### src/rtl/pipe_ctrl_pkg.sv
// Shared encodings and helpers for the pipeline hazard/exception controller.
// Latency: n/a (types, constants and a pure function only).
// Backpressure: n/a.
package pipe_ctrl_pkg;

  // TUSE/TNEW encodings: cycles until an operand is needed or a result exists.
  localparam logic [1:0] T_0    = 2'd0;
  localparam logic [1:0] T_1    = 2'd1;
  localparam logic [1:0] T_2    = 2'd2;
  localparam logic [1:0] T_NONE = 2'd3;  // TUSE only: operand not read

  localparam int CNT_W = 4;

  typedef enum logic {
    MD_IDLE = 1'b0,
    MD_BUSY = 1'b1
  } md_state_e;

  // A source register is a hazard if an in-flight producer writes it and
  // the result will not be ready by the time ID needs it. r0 never hazards.
  function automatic logic src_hazard(
    input logic [4:0] src,
    input logic [1:0] tuse,
    input logic [4:0] ex_wa,
    input logic [1:0] ex_tnew,
    input logic [4:0] mem_wa,
    input logic [1:0] mem_tnew
  );
    logic ex_hit;
    logic mem_hit;
    ex_hit  = (src == ex_wa)  && (tuse < ex_tnew);
    mem_hit = (src == mem_wa) && (tuse < mem_tnew);
    return (src != 5'd0) && (ex_hit || mem_hit);
  endfunction

endpackage

### src/rtl/pipe_ctrl_if.sv
// Bundle of pipeline status inputs and control outputs for pipe_ctrl.
// Latency: n/a (wiring only).
// Backpressure: stall is the only hold-off; it is produced by the slave.
interface pipe_ctrl_if;
  logic [4:0] id_rs;
  logic [4:0] id_rt;
  logic [1:0] id_tuse_rs;
  logic [1:0] id_tuse_rt;
  logic [4:0] ex_wa;
  logic [4:0] mem_wa;
  logic [1:0] ex_tnew;
  logic [1:0] mem_tnew;
  logic       id_is_md;
  logic       ex_md_start;
  logic       ex_md_div;
  logic       id_eret;
  logic       ex_mtc0_epc;
  logic       mem_mtc0_epc;
  logic       int_req;
  logic       stall;
  logic       flush_id_ex;
  logic       req;
  logic       md_busy;

  // Pipeline side: drives status, consumes control.
  modport master (
    output id_rs, id_rt, id_tuse_rs, id_tuse_rt, ex_wa, mem_wa, ex_tnew,
           mem_tnew, id_is_md, ex_md_start, ex_md_div, id_eret, ex_mtc0_epc,
           mem_mtc0_epc, int_req,
    input  stall, flush_id_ex, req, md_busy
  );

  // Controller side.
  modport slave (
    input  id_rs, id_rt, id_tuse_rs, id_tuse_rt, ex_wa, mem_wa, ex_tnew,
           mem_tnew, id_is_md, ex_md_start, ex_md_div, id_eret, ex_mtc0_epc,
           mem_mtc0_epc, int_req,
    output stall, flush_id_ex, req, md_busy
  );
endinterface

### src/rtl/pipe_ctrl_md_sched.sv
// Multiply/divide occupancy tracker: counts the busy cycles of a started op.
// Latency: busy rises one clock after an accepted start, lasts MULT_CYC/DIV_CYC.
// Backpressure: starts while busy or while killed are dropped, never queued.
module md_sched
  import pipe_ctrl_pkg::*;
#(
  parameter int MULT_CYC = 5,
  parameter int DIV_CYC  = 10
) (
  input  logic clk,
  input  logic reset,
  input  logic start,
  input  logic div,
  input  logic kill,
  output logic busy
);

  md_state_e         state_q, state_d;
  logic [CNT_W-1:0]  cnt_q, cnt_d;

  // State and counter registers; reset aborts any operation in flight.
  always_ff @(posedge clk) begin
    if (reset) begin
      state_q <= MD_IDLE;
      cnt_q   <= '0;
    end else begin
      state_q <= state_d;
      cnt_q   <= cnt_d;
    end
  end

  // Next state: a killed start belongs to a squashed instruction; once busy,
  // the op is committed so kill is not looked at.
  always_comb begin
    state_d = state_q;
    cnt_d   = cnt_q;
    unique case (state_q)
      MD_IDLE: begin
        if (start && !kill) begin
          cnt_d   = div ? CNT_W'(DIV_CYC) : CNT_W'(MULT_CYC);
          state_d = MD_BUSY;
        end
      end
      MD_BUSY: begin
        cnt_d = cnt_q - CNT_W'(1);
        if (cnt_q == CNT_W'(1)) begin
          state_d = MD_IDLE;
        end
      end
      default: begin
        state_d = MD_IDLE;
        cnt_d   = '0;
      end
    endcase
  end

  assign busy = (state_q == MD_BUSY);

endmodule

### src/rtl/pipe_ctrl.sv
// Pipeline hazard and exception controller: stall/flush/redirect decisions.
// Latency: stall, flush_id_ex and req are combinational; md_busy is registered.
// Backpressure: stall holds IF/ID and PC; an exception redirect overrides it.
module pipe_ctrl
  import pipe_ctrl_pkg::*;
#(
  parameter int MULT_CYC = 5,
  parameter int DIV_CYC  = 10
) (
  input  logic          clk,
  input  logic          reset,
  pipe_ctrl_if.slave    pif
);

  logic rs_hz;
  logic rt_hz;
  logic md_hz;
  logic eret_hz;
  logic req_int;
  logic md_busy_int;

  md_sched #(
    .MULT_CYC (MULT_CYC),
    .DIV_CYC  (DIV_CYC)
  ) u_md_sched (
    .clk   (clk),
    .reset (reset),
    .start (pif.ex_md_start),
    .div   (pif.ex_md_div),
    .kill  (req_int),
    .busy  (md_busy_int)
  );

  // Hazard detection: operand readiness, MD unit occupancy, and eret reading
  // an EPC that an older mtc0 has not yet written.
  always_comb begin
    rs_hz   = src_hazard(pif.id_rs, pif.id_tuse_rs, pif.ex_wa, pif.ex_tnew,
                         pif.mem_wa, pif.mem_tnew);
    rt_hz   = src_hazard(pif.id_rt, pif.id_tuse_rt, pif.ex_wa, pif.ex_tnew,
                         pif.mem_wa, pif.mem_tnew);
    md_hz   = pif.id_is_md && (md_busy_int || pif.ex_md_start);
    eret_hz = pif.id_eret && (pif.ex_mtc0_epc || pif.mem_mtc0_epc);
  end

  // Output control: a redirect flushes everything anyway, so it wins over a
  // stall; reset silences all control outputs.
  always_comb begin
    req_int         = pif.int_req && !reset;
    pif.req         = req_int;
    pif.stall       = (rs_hz || rt_hz || md_hz || eret_hz) && !req_int && !reset;
    pif.flush_id_ex = pif.stall;
    pif.md_busy     = md_busy_int;
  end

endmodule

### src/flat_wrapper.sv
// flat-port wrapper written by rule: the top's interface ports become plain ports
module pipe_ctrl_flat import pipe_ctrl_pkg::*;
#(
  parameter int MULT_CYC = 5,
  parameter int DIV_CYC  = 10
)
  (clk, reset, pif_id_rs, pif_id_rt, pif_id_tuse_rs, pif_id_tuse_rt, pif_ex_wa, pif_mem_wa, pif_ex_tnew, pif_mem_tnew, pif_id_is_md, pif_ex_md_start, pif_ex_md_div, pif_id_eret, pif_ex_mtc0_epc, pif_mem_mtc0_epc, pif_int_req, pif_stall, pif_flush_id_ex, pif_req, pif_md_busy);
  pipe_ctrl_if pif_i ();
  input  logic clk;
  input  logic reset;
  input wire logic [$bits(pif_i.id_rs)-1:0] pif_id_rs;
  input wire logic [$bits(pif_i.id_rt)-1:0] pif_id_rt;
  input wire logic [$bits(pif_i.id_tuse_rs)-1:0] pif_id_tuse_rs;
  input wire logic [$bits(pif_i.id_tuse_rt)-1:0] pif_id_tuse_rt;
  input wire logic [$bits(pif_i.ex_wa)-1:0] pif_ex_wa;
  input wire logic [$bits(pif_i.mem_wa)-1:0] pif_mem_wa;
  input wire logic [$bits(pif_i.ex_tnew)-1:0] pif_ex_tnew;
  input wire logic [$bits(pif_i.mem_tnew)-1:0] pif_mem_tnew;
  input wire logic [$bits(pif_i.id_is_md)-1:0] pif_id_is_md;
  input wire logic [$bits(pif_i.ex_md_start)-1:0] pif_ex_md_start;
  input wire logic [$bits(pif_i.ex_md_div)-1:0] pif_ex_md_div;
  input wire logic [$bits(pif_i.id_eret)-1:0] pif_id_eret;
  input wire logic [$bits(pif_i.ex_mtc0_epc)-1:0] pif_ex_mtc0_epc;
  input wire logic [$bits(pif_i.mem_mtc0_epc)-1:0] pif_mem_mtc0_epc;
  input wire logic [$bits(pif_i.int_req)-1:0] pif_int_req;
  output wire logic [$bits(pif_i.stall)-1:0] pif_stall;
  output wire logic [$bits(pif_i.flush_id_ex)-1:0] pif_flush_id_ex;
  output wire logic [$bits(pif_i.req)-1:0] pif_req;
  output wire logic [$bits(pif_i.md_busy)-1:0] pif_md_busy;
  assign pif_i.id_rs = pif_id_rs;
  assign pif_i.id_rt = pif_id_rt;
  assign pif_i.id_tuse_rs = pif_id_tuse_rs;
  assign pif_i.id_tuse_rt = pif_id_tuse_rt;
  assign pif_i.ex_wa = pif_ex_wa;
  assign pif_i.mem_wa = pif_mem_wa;
  assign pif_i.ex_tnew = pif_ex_tnew;
  assign pif_i.mem_tnew = pif_mem_tnew;
  assign pif_i.id_is_md = pif_id_is_md;
  assign pif_i.ex_md_start = pif_ex_md_start;
  assign pif_i.ex_md_div = pif_ex_md_div;
  assign pif_i.id_eret = pif_id_eret;
  assign pif_i.ex_mtc0_epc = pif_ex_mtc0_epc;
  assign pif_i.mem_mtc0_epc = pif_mem_mtc0_epc;
  assign pif_i.int_req = pif_int_req;
  assign pif_stall = pif_i.stall;
  assign pif_flush_id_ex = pif_i.flush_id_ex;
  assign pif_req = pif_i.req;
  assign pif_md_busy = pif_i.md_busy;
  pipe_ctrl #(.MULT_CYC(MULT_CYC), .DIV_CYC(DIV_CYC)) u_core (.clk(clk), .reset(reset), .pif(pif_i));
endmodule
### config.mk
export PLATFORM = asap7
export DESIGN_NAME = pipe_ctrl_flat
export DESIGN_NICKNAME = d
export VERILOG_FILES = /design/src/rtl/pipe_ctrl_pkg.sv /design/src/rtl/pipe_ctrl_if.sv /design/src/rtl/pipe_ctrl_md_sched.sv /design/src/rtl/pipe_ctrl.sv /design/src/flat_wrapper.sv
export SDC_FILE = /design/constraint.sdc
export NUM_CORES = 1
export LEC_CHECK = 0
export ABC_AREA = 1
export BUFFER_PORTS_ARGS = -buffer_cell BUFx2_ASAP7_75t_R
export CAP_MARGIN = 30
export CORE_UTILIZATION = 50
export CORNER = WC
export CTS_CLUSTER_SIZE = 20
export DETAILED_ROUTE_END_ITERATION = 6
export GPL_TIMING_DRIVEN = 0
export PLACE_DENSITY = 0.83
export SETUP_SLACK_MARGIN = 2.0
export SYNTH_ARGS = -nofsm -noshare
export SYNTH_HDL_FRONTEND = slang
export SYNTH_SLANG_ARGS = --single-unit
### constraint.sdc
# times in ps, capacitances in fF
create_clock -name clk -period 600 [get_ports clk]
set_input_delay 90 -clock clk [delete_from_list [all_inputs] [get_ports clk]]
set_output_delay 90 -clock clk [all_outputs]
set_load 5 [all_outputs]
Word-level counts from Yosys, hierarchy flattened

Index checks and enable logic that the tools add are counted.

Reduce and logical (&&, ||, !) cells: 23
Order comparisons: 4
Add/sub/neg operators: 1
Bitwise gates (word level): 1
Muxes and demuxes: 6
Equal/unequal tests: 6

Operators with widths:

| cell                | count |
|---|---|
| $eq 5x5->1          | 4 |
| $logic_and 1x1->1   | 12 |
| $reduce_bool 5->1   | 2 |
| $lt 2x2->1          | 4 |
| $mux 4              | 2 |
| $pmux 4 s2          | 1 |
| $logic_or 1x1->1    | 7 |
| $eq 4x1->1 const B  | 1 |
| $sub 4x1->4 const B | 1 |
| $logic_not 1->1     | 2 |
| $mux 1              | 2 |
| $ne 2x2->1 const B  | 1 |
| $pmux 1 s2          | 1 |
| $not 1->1           | 1 |

Output and inout port bits: 4
Logic and storage cells: 43
Bits in registers: 5
Bits of input ports: 37

Longest topological paths before layout

Gate-level depths: netlist of run 1.

Depth in word-level cells: 9
Depth in mapped cells: 9
Gate-level depth less buffers: 8

Hierarchy

A second synthesis of run 1 with hierarchy kept.

Cell total of the unflattened synthesis: 117
Area, all modules: 13.064 µm²

By module, submodules not included:

| module    | cells an instance | area an instance (µm²) | seq. area each (µm²) | times used |
|---|---|---|---|---|
| pipe_ctrl | 75                | 8.106                  | 0.000                | 1 |
| md_sched  | 42                | 4.957                  | 1.458                | 1 |

Worst setup path before layout of run 1

Ideal clock, no wire load.

Path kind: register -> output
From: register u_core.u_md_sched.state_q (netlist: u_core.u_md_sched.busy)
To: output port pif_stall
Slack: 177.3 ps
Required time: 510.0 ps
Path buffers: 1
Arrival time: 332.7 ps
Cell stages (with the launch flop): 7
Cells stage by stage: DFFHQNx1 -> INVx2 -> OR2x2 -> AO21x2 -> AOI21x1 -> AOI21x1 -> BUFx2

Cells in the longest elaborated chain, start to end: 6

RTL lines:

| item                           | RTL line                 | RTL |
|---|---|---|
| start: declaration             | pipe_ctrl_md_sched.sv:18 | `md_state_e state_q, state_d;` |
| start signal: assignment       | pipe_ctrl_md_sched.sv:27 | `state_q <= state_d;` |
| $logic_or 1x1->1               | pipe_ctrl.sv:41          | `md_hz = pif.id_is_md && (md_busy_int \|\| pif.ex_md_start);` |
| $logic_and 1x1->1              | pipe_ctrl.sv:41          |  |
| $logic_or 1x1->1 (2 in a row)  | pipe_ctrl.sv:50          | `pif.stall = (rs_hz \|\| rt_hz \|\| md_hz \|\| eret_hz) && !req_int && !reset;` |
| $logic_and 1x1->1 (2 in a row) | pipe_ctrl.sv:50          |  |
| end: declaration               | flat_wrapper.sv:26       | `output wire logic [$bits(pif_i.stall)-1:0] pif_stall;` |

No other way between the ends.

Final worst setup path of run 1

Ends and elaborated chain as after synthesis.

==> run summary, run 1 <==
Clk sinks: 5
Tcrit/Tclk final: 77.7%
Gr ovfl total: 0
First-pass GRT wire length: 434 um
Fin nets: 185
DR vias/cell: 5.50
Critical Path RT: 510 ps
Family with the most delay on the worst path: buffers and inverters
Port bufs: 40
Gpl congestion: 0.477
Number of nets with antenna violations after routing: 0
Synthesized area: 12.0 sq um
Drt pass-1 iters: 2
P_leak: 165 nW
Post-synthesis cell type count: 33
Max FO, Critical Path: 5
Pwr dens: 2420 nW/um^2
Final Max Slew Viols: 0
Row cnt: 17
P&R area growth vs syn: 34.9%
CTS Hold Buffers Added: 0
Hold Crit Depth: 2
Cells after synthesis: 103
Total of max-cap violations: 0
Critical path type: reg2out
RSZ-0062 raised after global routing: false
Die width: 6.91 um
Core ar.: 22.3 sq um
Clk buf depth: 2
Seq cells post-synth: 5
Synthesized net count: 140
Synth area leader: DFFHQNx1
Slew headroom: 75.9%
Reg-to-reg endpoint: u_core.u_md_sched.cnt_q[2]
Final number of hold-violating endpoints: 0
Crit path cell chain: INVx2, OR2x2, AO21x2, AOI21x1, AOI21x1, BUFx2, BUFx2
Vias in the first global route: 1035
Dpl hpwl: 238 um
Share of post-route cells with drive strength above 1: 53.1%
Post-Route Skew: 3.05 ps
Clock latency on the worst-skew pair: 53 ps
Die span in y: 6.91 um
Crit path largest cell delay: 99 ps
CTS tree: done
Starting Density: 54.0%
Post-CTS Setup Repair Bufs: 0
Register area: 1.46 sq um
Worst Path Arrival: 376 ps
Slowest cell on crit path: DFFHQNx1
Ports: 41
Routed WL: 252 um
Tmin final: 466 ps
Syn_area_per_cell: 0.117 sq um
Clock root buffer: BUFx2
Slew @ Worst Pin: 77.3 ps
Endpoints failing setup: 0
Design area: 16.2 sq um
Status: finished clean
Total clock buffers created by CTS: 3
Ys Warns: 1
Sequential share of the synthesized area: 12.1%
FF-to-FF setup slack: 329 ps
DRT iter0 DRCs: 12
VDD IR max: 1.36 mV
Placed Area: 16.0 sq um
Die ar.: 47.7 sq um
Area taken by multi-input logic gates: 9.64 sq um
Hold Path Origin: reset
Max frequency: 2140 MHz
Yosys top cell area share: 12.1%
Hold Path Sink: u_core.u_md_sched.cnt_q[3]
HP Class: in2reg
Total power: 0.0393 mW
Reg-to-Reg Start: u_core.u_md_sched.busy
Main area contributors after synthesis: DFFHQNx1 12%, XOR2x2 12%, NOR2x1 7.3%
H-tree Lvls: 1
Setup crit end kind: output pin
Detailed-route via count: 995
Fill count: 131
N_diodes: 0
Placed Cells: 177
WP buf/inv: 3
Largest net degree at the start of global routing: 7
DRC Markers: 0
Clock slew seen by the registers of the worst setup and hold paths: 20 ps
Setup ws final: 134 ps
Wirelength per Cell: 1.39 um
Setup TNS: 0 ps
Filler-free cell count of the finished design: 181
Setup WS pre-CTS: 147 ps
R2R depth: 4
Post-CTS resize count: 0
Overall Global Routing Usage: 6.81%
Critical Path Source Type: flip-flop
report_power, final:
group	leakage, nW	total (mW)	internal (mW)	switching, mW
clock network	3.77	0.00846	0.00519	0.00327
logic	147	0.0207	0.0108	0.00970
registers	14.1	0.0101	0.00902	0.00110
Yosys cell counts, drive strengths merged:
master	count
AND2	6
AND3	3
AO21	5
AO22	1
AOI21	4
AOI211	2
AOI22	2
AOI221	1
BUF	2
DFFHQN	5
INV	16
MAJ	1
NAND2	11
NAND3	2
NOR2	10
NOR3	1
OA21	3
OA211	1
OAI21	4
OAI22	2
OR2	2
OR3	1
OR5	2
XNOR2	7
XOR2	9
cell usage in the layout, fill, tap and decap left out, types with 2 or more instances in the layout:
| master | count |
|---|---|
| AOI21x1 | 4 |
| DFFHQNx1 | 5 |
| INVx1 | 12 |
| AND2x2 | 5 |
| XOR2x2 | 9 |
| OAI21x1 | 4 |
| AND3x1 | 3 |
| XNOR2x2 | 2 |
| NOR2x1 | 10 |
| OA21x2 | 3 |
| OR2x2 | 2 |
| NAND2x2 | 2 |
| XNOR2x1 | 5 |
| INVx3 | 2 |
| BUFx2 | 45 |
| NAND2x1 | 9 |
| OAI22x1 | 2 |
| AO21x1 | 4 |
| NAND3x1 | 2 |
| AOI22x1 | 2 |
| AOI211x1 | 2 |
| INVx2 | 2 |
routing by layer:
metal | routed length, um | track usage, % | share of wire (%) | vias up
M1 | - | - | - | 423
M2 | 96 | 15.3 | 38 | 487
M3 | 107 | 12.0 | 42 | 69
M4 | 33 | 3.69 | 13 | 16
M5 | 15 | 2.63 | 6.0 | 0
M6 | 0 | 0 | 0 | 0
M7 | 0 | 0 | 0 | -
kinds of logic (layout without fill, tap and decap cells):
| kind of cell | Yosys count | in the layout | share of synthesized area [%] |
|---|---|---|---|
| DFF | 5 | 5 | 12.1 |
| adders and majority gates | 1 | 1 | 1.09 |
| xor gates and xnor gates | 16 | 16 | 21.9 |
| and+or+nand+nor | 38 | 38 | 31.5 |
| buffers and inverters | 18 | 62 | 7.87 |
| AOI/OAI and AO/OA | 25 | 25 | 25.5 |
state kept, by name (all words and copies together) (netlist names):
signal,cells
u_core.u_md_sched.cnt_q,4
u_core.u_md_sched.busy,1
through the flow:
step	hold WS [ps]	utilization, %
floorplan	86.5	-
global placement	106	71.5
detailed placement	106	71.5
CTS	64.6	72.8
global route	63.9	72.8
finish	64.1	72.8
worst reg2reg max path: cells and delay by family (launching register included):
kind | cells | stage delay [ps]
flip-flops | 1 | 100
AND/OR/NAND/NOR | 2 | 81
AO/OA/AOI/OAI | 2 | 71
worst max-delay path by stage:
| stage | cells after the start | start | endpoint |
|---|---|---|---|
| 6_report | 7 | u_core.u_md_sched.busy | pif_stall |
| 5_1_grt | 7 | u_core.u_md_sched.busy | pif_stall |
| 4_1_cts | 7 | u_core.u_md_sched.busy | pif_stall |
| 3_5_place_dp | 10 | pif_id_rt[4] | pif_stall |
| 3_3_place_gp | 10 | pif_id_rt[4] | pif_stall |
| 2_1_floorplan | 6 | u_core.u_md_sched.busy | pif_stall |
cell type report:
cell class                 count  area share (%)
multi-input combinational     80            59.3
timing repair buffer          40            18.0
sequential                     5            8.98
tap                           34            6.10
inverter                      16            4.85
clock buffer                   4            1.80
buffer                         2           0.987
Power figures use the tool's default switching activity.
==> run 2, diff against run 1 <==
CORE_UTILIZATION = 49   (was 50)
PLACE_DENSITY = 0.82   (was 0.83)
clock period = 470 ps   (was 600 ps; I/O delays follow)
==> run summary, run 2 (same netlist as run 1, synthesis figures left out) <==
H-tree Lvls: 1 (unchanged)
Slowest cell on crit path: DFFHQNx1
CTS tree: done
Hold Path Sink: u_core.u_md_sched.cnt_q[3]
First-pass GRT wire length: 412 um (-5.1%)
Largest net degree at the start of global routing: 7 (unchanged)
Wirelength per Cell: 1.31 um (-6.2%)
Slew headroom: 75.6% (-0.30 points)
DRC Markers: 0 (unchanged)
Commonest non-fill, non-tap cell in the layout: BUFx2
M4 WL: 21 um (-36%)
M3 Wirelength: 106 um (-0.93%)
Critical Path RT: 400 ps (-110 ps)
Fill count: 140 (+6.9%)
Total of max-cap violations: 0 (unchanged)
Slew @ Worst Pin: 78.2 ps (+0.955 ps)
CTS Hold Buffers Added: 0 (unchanged)
Critical Path Source Type: flip-flop
Detailed-route via count: 985 (-1.0%)
P_leak: 165 nW (unchanged)
Port bufs: 40 (unchanged)
Total power: 0.0499 mW (+27%)
Ports: 41 (unchanged)
Clk sinks: 5 (unchanged)
Setup TNS: 0 ps (unchanged)
Final Max Slew Viols: 0 (unchanged)
Crit path cell chain: INVx2, OR2x2, AO21x2, AOI21x1, AOI21x1, BUFx2, BUFx2
Max FO, Critical Path: 5 (unchanged)
N_diodes: 0 (unchanged)
Final number of hold-violating endpoints: 0 (unchanged)
Post-Route Skew: 2.74 ps (-0.315 ps)
Clock slew seen by the registers of the worst setup and hold paths: 19 ps (about the same)
Post-CTS Setup Repair Bufs: 0 (unchanged)
Clock root buffer: BUFx2
Worst Path Arrival: 373 ps (-4 ps)
Fin nets: 185 (unchanged)
Overall Global Routing Usage: 6.42% (-0.39 points)
Die width: 6.96 um (+0.72%)
Die ar.: 48.4 sq um (+1.5%)
Gpl congestion: 0.492 (+3.0%)
Max frequency: 2260 MHz
P&R area growth vs syn: 35.4%
Hold Path Origin: reset
Family with the most delay on the worst path: buffers and inverters
DR vias/cell: 5.38 (-2.1%)
Number of nets with antenna violations after routing: 0 (unchanged)
Placed Cells: 179 (+1.1%)
WP buf/inv: 3 (unchanged)
Pwr dens: 3060 nW/um^2 (+27%)
R2R depth: 4 (unchanged)
Vias in the first global route: 1043 (+0.77%)
Max reg flops: 4 (unchanged)
DRT iter0 DRCs: 19 (+7)
Dpl hpwl: 225 um (-5.5%)
Setup crit end kind: output pin
Filler-free cell count of the finished design: 183 (+1.1%)
VDD IR max: 1.83 mV (+35%)
Row cnt: 18 (+1)
Tcrit/Tclk final: 94.3%
Crit path largest cell delay: 98 ps (-2 ps)
Share of post-route cells with drive strength above 1: 53.1% (unchanged)
Tmin final: 443 ps
Starting Density: 50.4% (-3.6 points)
Hold Crit Depth: 2 (unchanged)
Commonest non-fill, non-tap cells in the layout: 45 x BUFx2, 12 x INVx1, 10 x NOR2x1
Core ar.: 23.9 sq um (+7.1%)
Gr ovfl total: 0 (unchanged)
Post-Route Utilization: 68.3% (-4.6 points)
Drt pass-1 iters: 2 (unchanged)
Largest reg by FF count: u_core.u_md_sched.cnt_q
Reg-to-reg endpoint: u_core.u_md_sched.cnt_q[2]
Routed WL: 239 um (-5.2%)
Die span in y: 6.96 um (+0.72%)
FF-to-FF setup slack: 205 ps (-124 ps)
Status: finished clean
Reg-to-Reg Start: u_core.u_md_sched.busy
Endpoints failing setup: 0 (unchanged)
Clock latency on the worst-skew pair: 53 ps (about the same)
Total clock buffers created by CTS: 3 (unchanged)
M2 WL: 93 um (-3.1%)
RSZ-0062 raised after global routing: false
Clk buf depth: 2 (unchanged)
Critical path type: reg2out
Post-CTS resize count: 0 (unchanged)
HP Class: in2reg
-- run 2: cell counts in the layout (fill, tap and decap cells not counted) --
No cell type changed its count.
-- run 2: final cells by class --
cell class	instances	area [sq um]	area share, %
Buffer	2	0.160	0.984
Clock buffer	4	0.292	1.79
Inverter	16	0.787	4.83
Multi-Input combinational cell	80	9.64	59.1
Sequential cell	5	1.46	8.94
Tap cell	36	1.05	6.44
Timing Repair Buffer	40	2.92	17.9
-- run 2: where the power goes --
part / switching [mW] / leakage [nW] / internal (mW)
Clock: 0.00400 / 3.77 / 0.00662
Sequential: 0.00144 / 14.1 / 0.0115
Combinational: 0.0123 / 147 / 0.0138
Total: 0.0177 / 165 / 0.0320
-- run 2: how the worst max path moves through the flow --
| stage | from | to | cells past startpoint |
|---|---|---|---|
| after floorplan | u_core.u_md_sched.busy | pif_stall | 6 |
| after global placement | pif_id_rt[4] | pif_stall | 10 |
| after detailed placement | pif_id_rt[4] | pif_stall | 10 |
| after CTS | u_core.u_md_sched.busy | pif_stall | 7 |
| after global routing | u_core.u_md_sched.busy | pif_stall | 7 |
| final | u_core.u_md_sched.busy | pif_stall | 7 |
-- run 2: per-layer routing --
layer	up-vias	part of all wire, %	track usage, %
M1	421	-	-
M3	56	44	12.4
M6	0	0	0
M4	21	8.8	3.06
M7	-	0	0
M2	487	39	13.1
M5	0	7.1	2.96
-- run 2: metrics by stage --
step | setup slack, ps | hold slack (ps) | instance area (sq um)
final | 27.0 | 46.3 | 16.3
after global routing | 11.9 | 49.1 | 16.3
after CTS | 26.0 | 47.3 | 16.3
after detailed placement | 58.7 | 106 | 16.0
after global placement | 59.8 | 103 | 16.0
after floorplan | 66.8 | 67.0 | 12.0
-- run 2: worst reg2reg max path: stages (launching register included) --
cell,delay [ps]
DFFHQNx1,98
AND2x2,55
NOR2x1,24
OA21x2,37
OA21x2,32
==> run 3, diff against run 2 <==
CORE_ASPECT_RATIO = 1.25   (was default)
GPL_TIMING_DRIVEN = 1   (was 0)
==> run summary, run 3 (same netlist as run 1, synthesis figures left out) <==
Slew @ Worst Pin: 78.1 ps (-0.100 ps)
Starting Density: 51.0% (+0.56 points)
Reg-to-reg endpoint: u_core.u_md_sched.cnt_q[2]
Clock latency on the worst-skew pair: 53 ps (about the same)
Detailed-route via count: 993 (+0.81%)
First-pass GRT wire length: 441 um (+7.0%)
Pwr dens: 3070 nW/um^2 (+0.40%)
Die span in y: 7.54 um (+8.4%)
CTS Hold Buffers Added: 0 (unchanged)
Row cnt: 20 (+2)
CTS tree: done
Largest reg by FF count: u_core.u_md_sched.cnt_q
H-tree Lvls: 1 (unchanged)
Final number of hold-violating endpoints: 0 (unchanged)
Vias in the first global route: 1113 (+6.7%)
Register area: 1.46 sq um (unchanged)
Hold Path Origin: reset
Share of post-route cells with drive strength above 1: 52.4% (-0.65 points)
Setup crit end kind: output pin
M3 Wirelength: 134 um (+26%)
Number of nets with antenna violations after routing: 0 (unchanged)
Largest net degree at the start of global routing: 7 (unchanged)
Critical Path Source Type: flip-flop
Commonest non-fill, non-tap cells in the layout: 44 x BUFx2, 12 x INVx1, 10 x NOR2x1
Crit path largest cell delay: 98 ps (about the same)
Port bufs: 40 (unchanged)
DRC Markers: 0 (unchanged)
Endpoints failing setup: 0 (unchanged)
Design area: 16.3 sq um (-0.27%)
Slowest cell on crit path: DFFHQNx1
Tcrit/Tclk final: 88.7% (-5.5 points)
VDD IR max: 1.65 mV (-10%)
Final Max Slew Viols: 0 (unchanged)
DRT iter0 DRCs: 30 (+11)
Die width: 6.43 um (-7.5%)
Post-Route Utilization: 68.8% (+0.57 points)
Placed Cells: 181 (+1.1%)
RSZ-0062 raised after global routing: false
Max FO, Critical Path: 5 (unchanged)
R2R depth: 4 (unchanged)
Tmin final: 417 ps (-26.0 ps)
Hold Path Sink: u_core.u_md_sched.cnt_q[3]
Slew headroom: 75.6% (about the same)
Filler-free cell count of the finished design: 185 (+1.1%)
Die ar.: 48.5 sq um (+0.27%)
Max reg flops: 4 (unchanged)
HP Class: in2reg
Critical path type: reg2out
Commonest non-fill, non-tap cell in the layout: BUFx2
Setup WS pre-CTS: 85.3 ps (+26.6 ps)
P_leak: 161 nW (-2.2%)
Hold Crit Depth: 2 (unchanged)
Wirelength per Cell: 1.36 um (+4.3%)
Overall Global Routing Usage: 7.10% (+0.68 points)
Total clock buffers created by CTS: 3 (unchanged)
Clk sinks: 5 (unchanged)
DR vias/cell: 5.37 (-0.28%)
Ports: 41 (unchanged)
Clk buf depth: 2 (unchanged)
N_diodes: 0 (unchanged)
Max frequency: 2400 MHz (+6.2%)
Post-CTS resize count: 0 (unchanged)
Critical Path RT: 400 ps (about the same)
Area taken by multi-input logic gates: 9.64 sq um (unchanged)
Dpl hpwl: 243 um (+8.1%)
FF-to-FF setup slack: 202 ps (-3 ps)
Reg-to-Reg Start: u_core.u_md_sched.busy
Total of max-cap violations: 0 (unchanged)
Fin nets: 183 (-1.1%)
P&R area growth vs syn: 35.0%
Fill count: 138 (-1.4%)
Routed WL: 252 um (+5.4%)
Core ar.: 23.6 sq um (-1.1%)
Gr ovfl total: 0 (unchanged)
Gpl congestion: 0.498 (+1.2%)
Drt pass-1 iters: 2 (unchanged)
Status: finished clean
Setup TNS: 0 ps (unchanged)
Crit path cell chain: INVx2, OR2x2, AO21x2, AOI21x1, AOI21x1, BUFx2
Placed Area: 16.0 sq um (-0.27%)
M4 WL: 18 um (-14%)
Clock slew seen by the registers of the worst setup and hold paths: 19 ps (about the same)
Worst Path Arrival: 347 ps (-26 ps)
Setup ws final: 53.0 ps (+26.0 ps)
M2 WL: 75 um (-19%)
Clock root buffer: BUFx2
Post-CTS Setup Repair Bufs: 0 (unchanged)
Post-Route Skew: 2.77 ps (+0.0281 ps)
CP dominant cell by count: AOI21x1
[run 3: cell count changes in the layout (fill, tap and decap cells not counted)]
cell	delta
BUFx2	-1
BUFx3	-1
[run 3: metrics by stage]
stage	total power [mW]	hold slack [ps]
floorplan	0.0315	67.0
global placement	0.0390	104
detailed placement	0.0394	105
CTS	0.0501	47.0
global route	0.0520	47.1
finish	0.0499	47.1
[run 3: layer usage]
layer	track usage (%)	share of wire, %
M5	4.58	9.5
M4	2.59	7.1
M3	15.6	53
M2	11.7	30
M7	0	0
M6	0	0
[run 3: area by class of cell]
class / count / area share, %
clock buffers: 4 / 1.79
inverters: 16 / 4.84
multi-input cells: 80 / 59.3
flip-flops and latches: 5 / 8.97
well taps: 40 / 7.17
repair buffers: 40 / 17.9
[run 3: worst max-delay path by stage]
stage                                start         endpoint  slack, ps  depth (start not counted)
finish              u_core.u_md_sched.busy        pif_stall         53                          6
global route        u_core.u_md_sched.busy  pif_flush_id_ex         37                          6
floorplan           u_core.u_md_sched.busy        pif_stall         67                          6
detailed placement            pif_id_rt[4]        pif_stall         85                          9
global placement              pif_id_rt[4]  pif_flush_id_ex         86                          9
CTS                 u_core.u_md_sched.busy  pif_flush_id_ex         52                          6
[run 3: worst max-delay path, delay by kind of cell (launching register included)]
family                 cells  cell delay (ps)
AO/OA/AOI/OAI              3               75
buffers and inverters      2               78
flip-flops                 1               98
AND/OR/NAND/NOR            1               42
[run 3: where the power goes]
group / leakage, nW / switching, mW / internal [mW]
clock: 3.77 / 0.00426 / 0.00663
sequential: 14.1 / 0.00141 / 0.0115
combinational: 143 / 0.0124 / 0.0135
total: 161 / 0.0181 / 0.0317
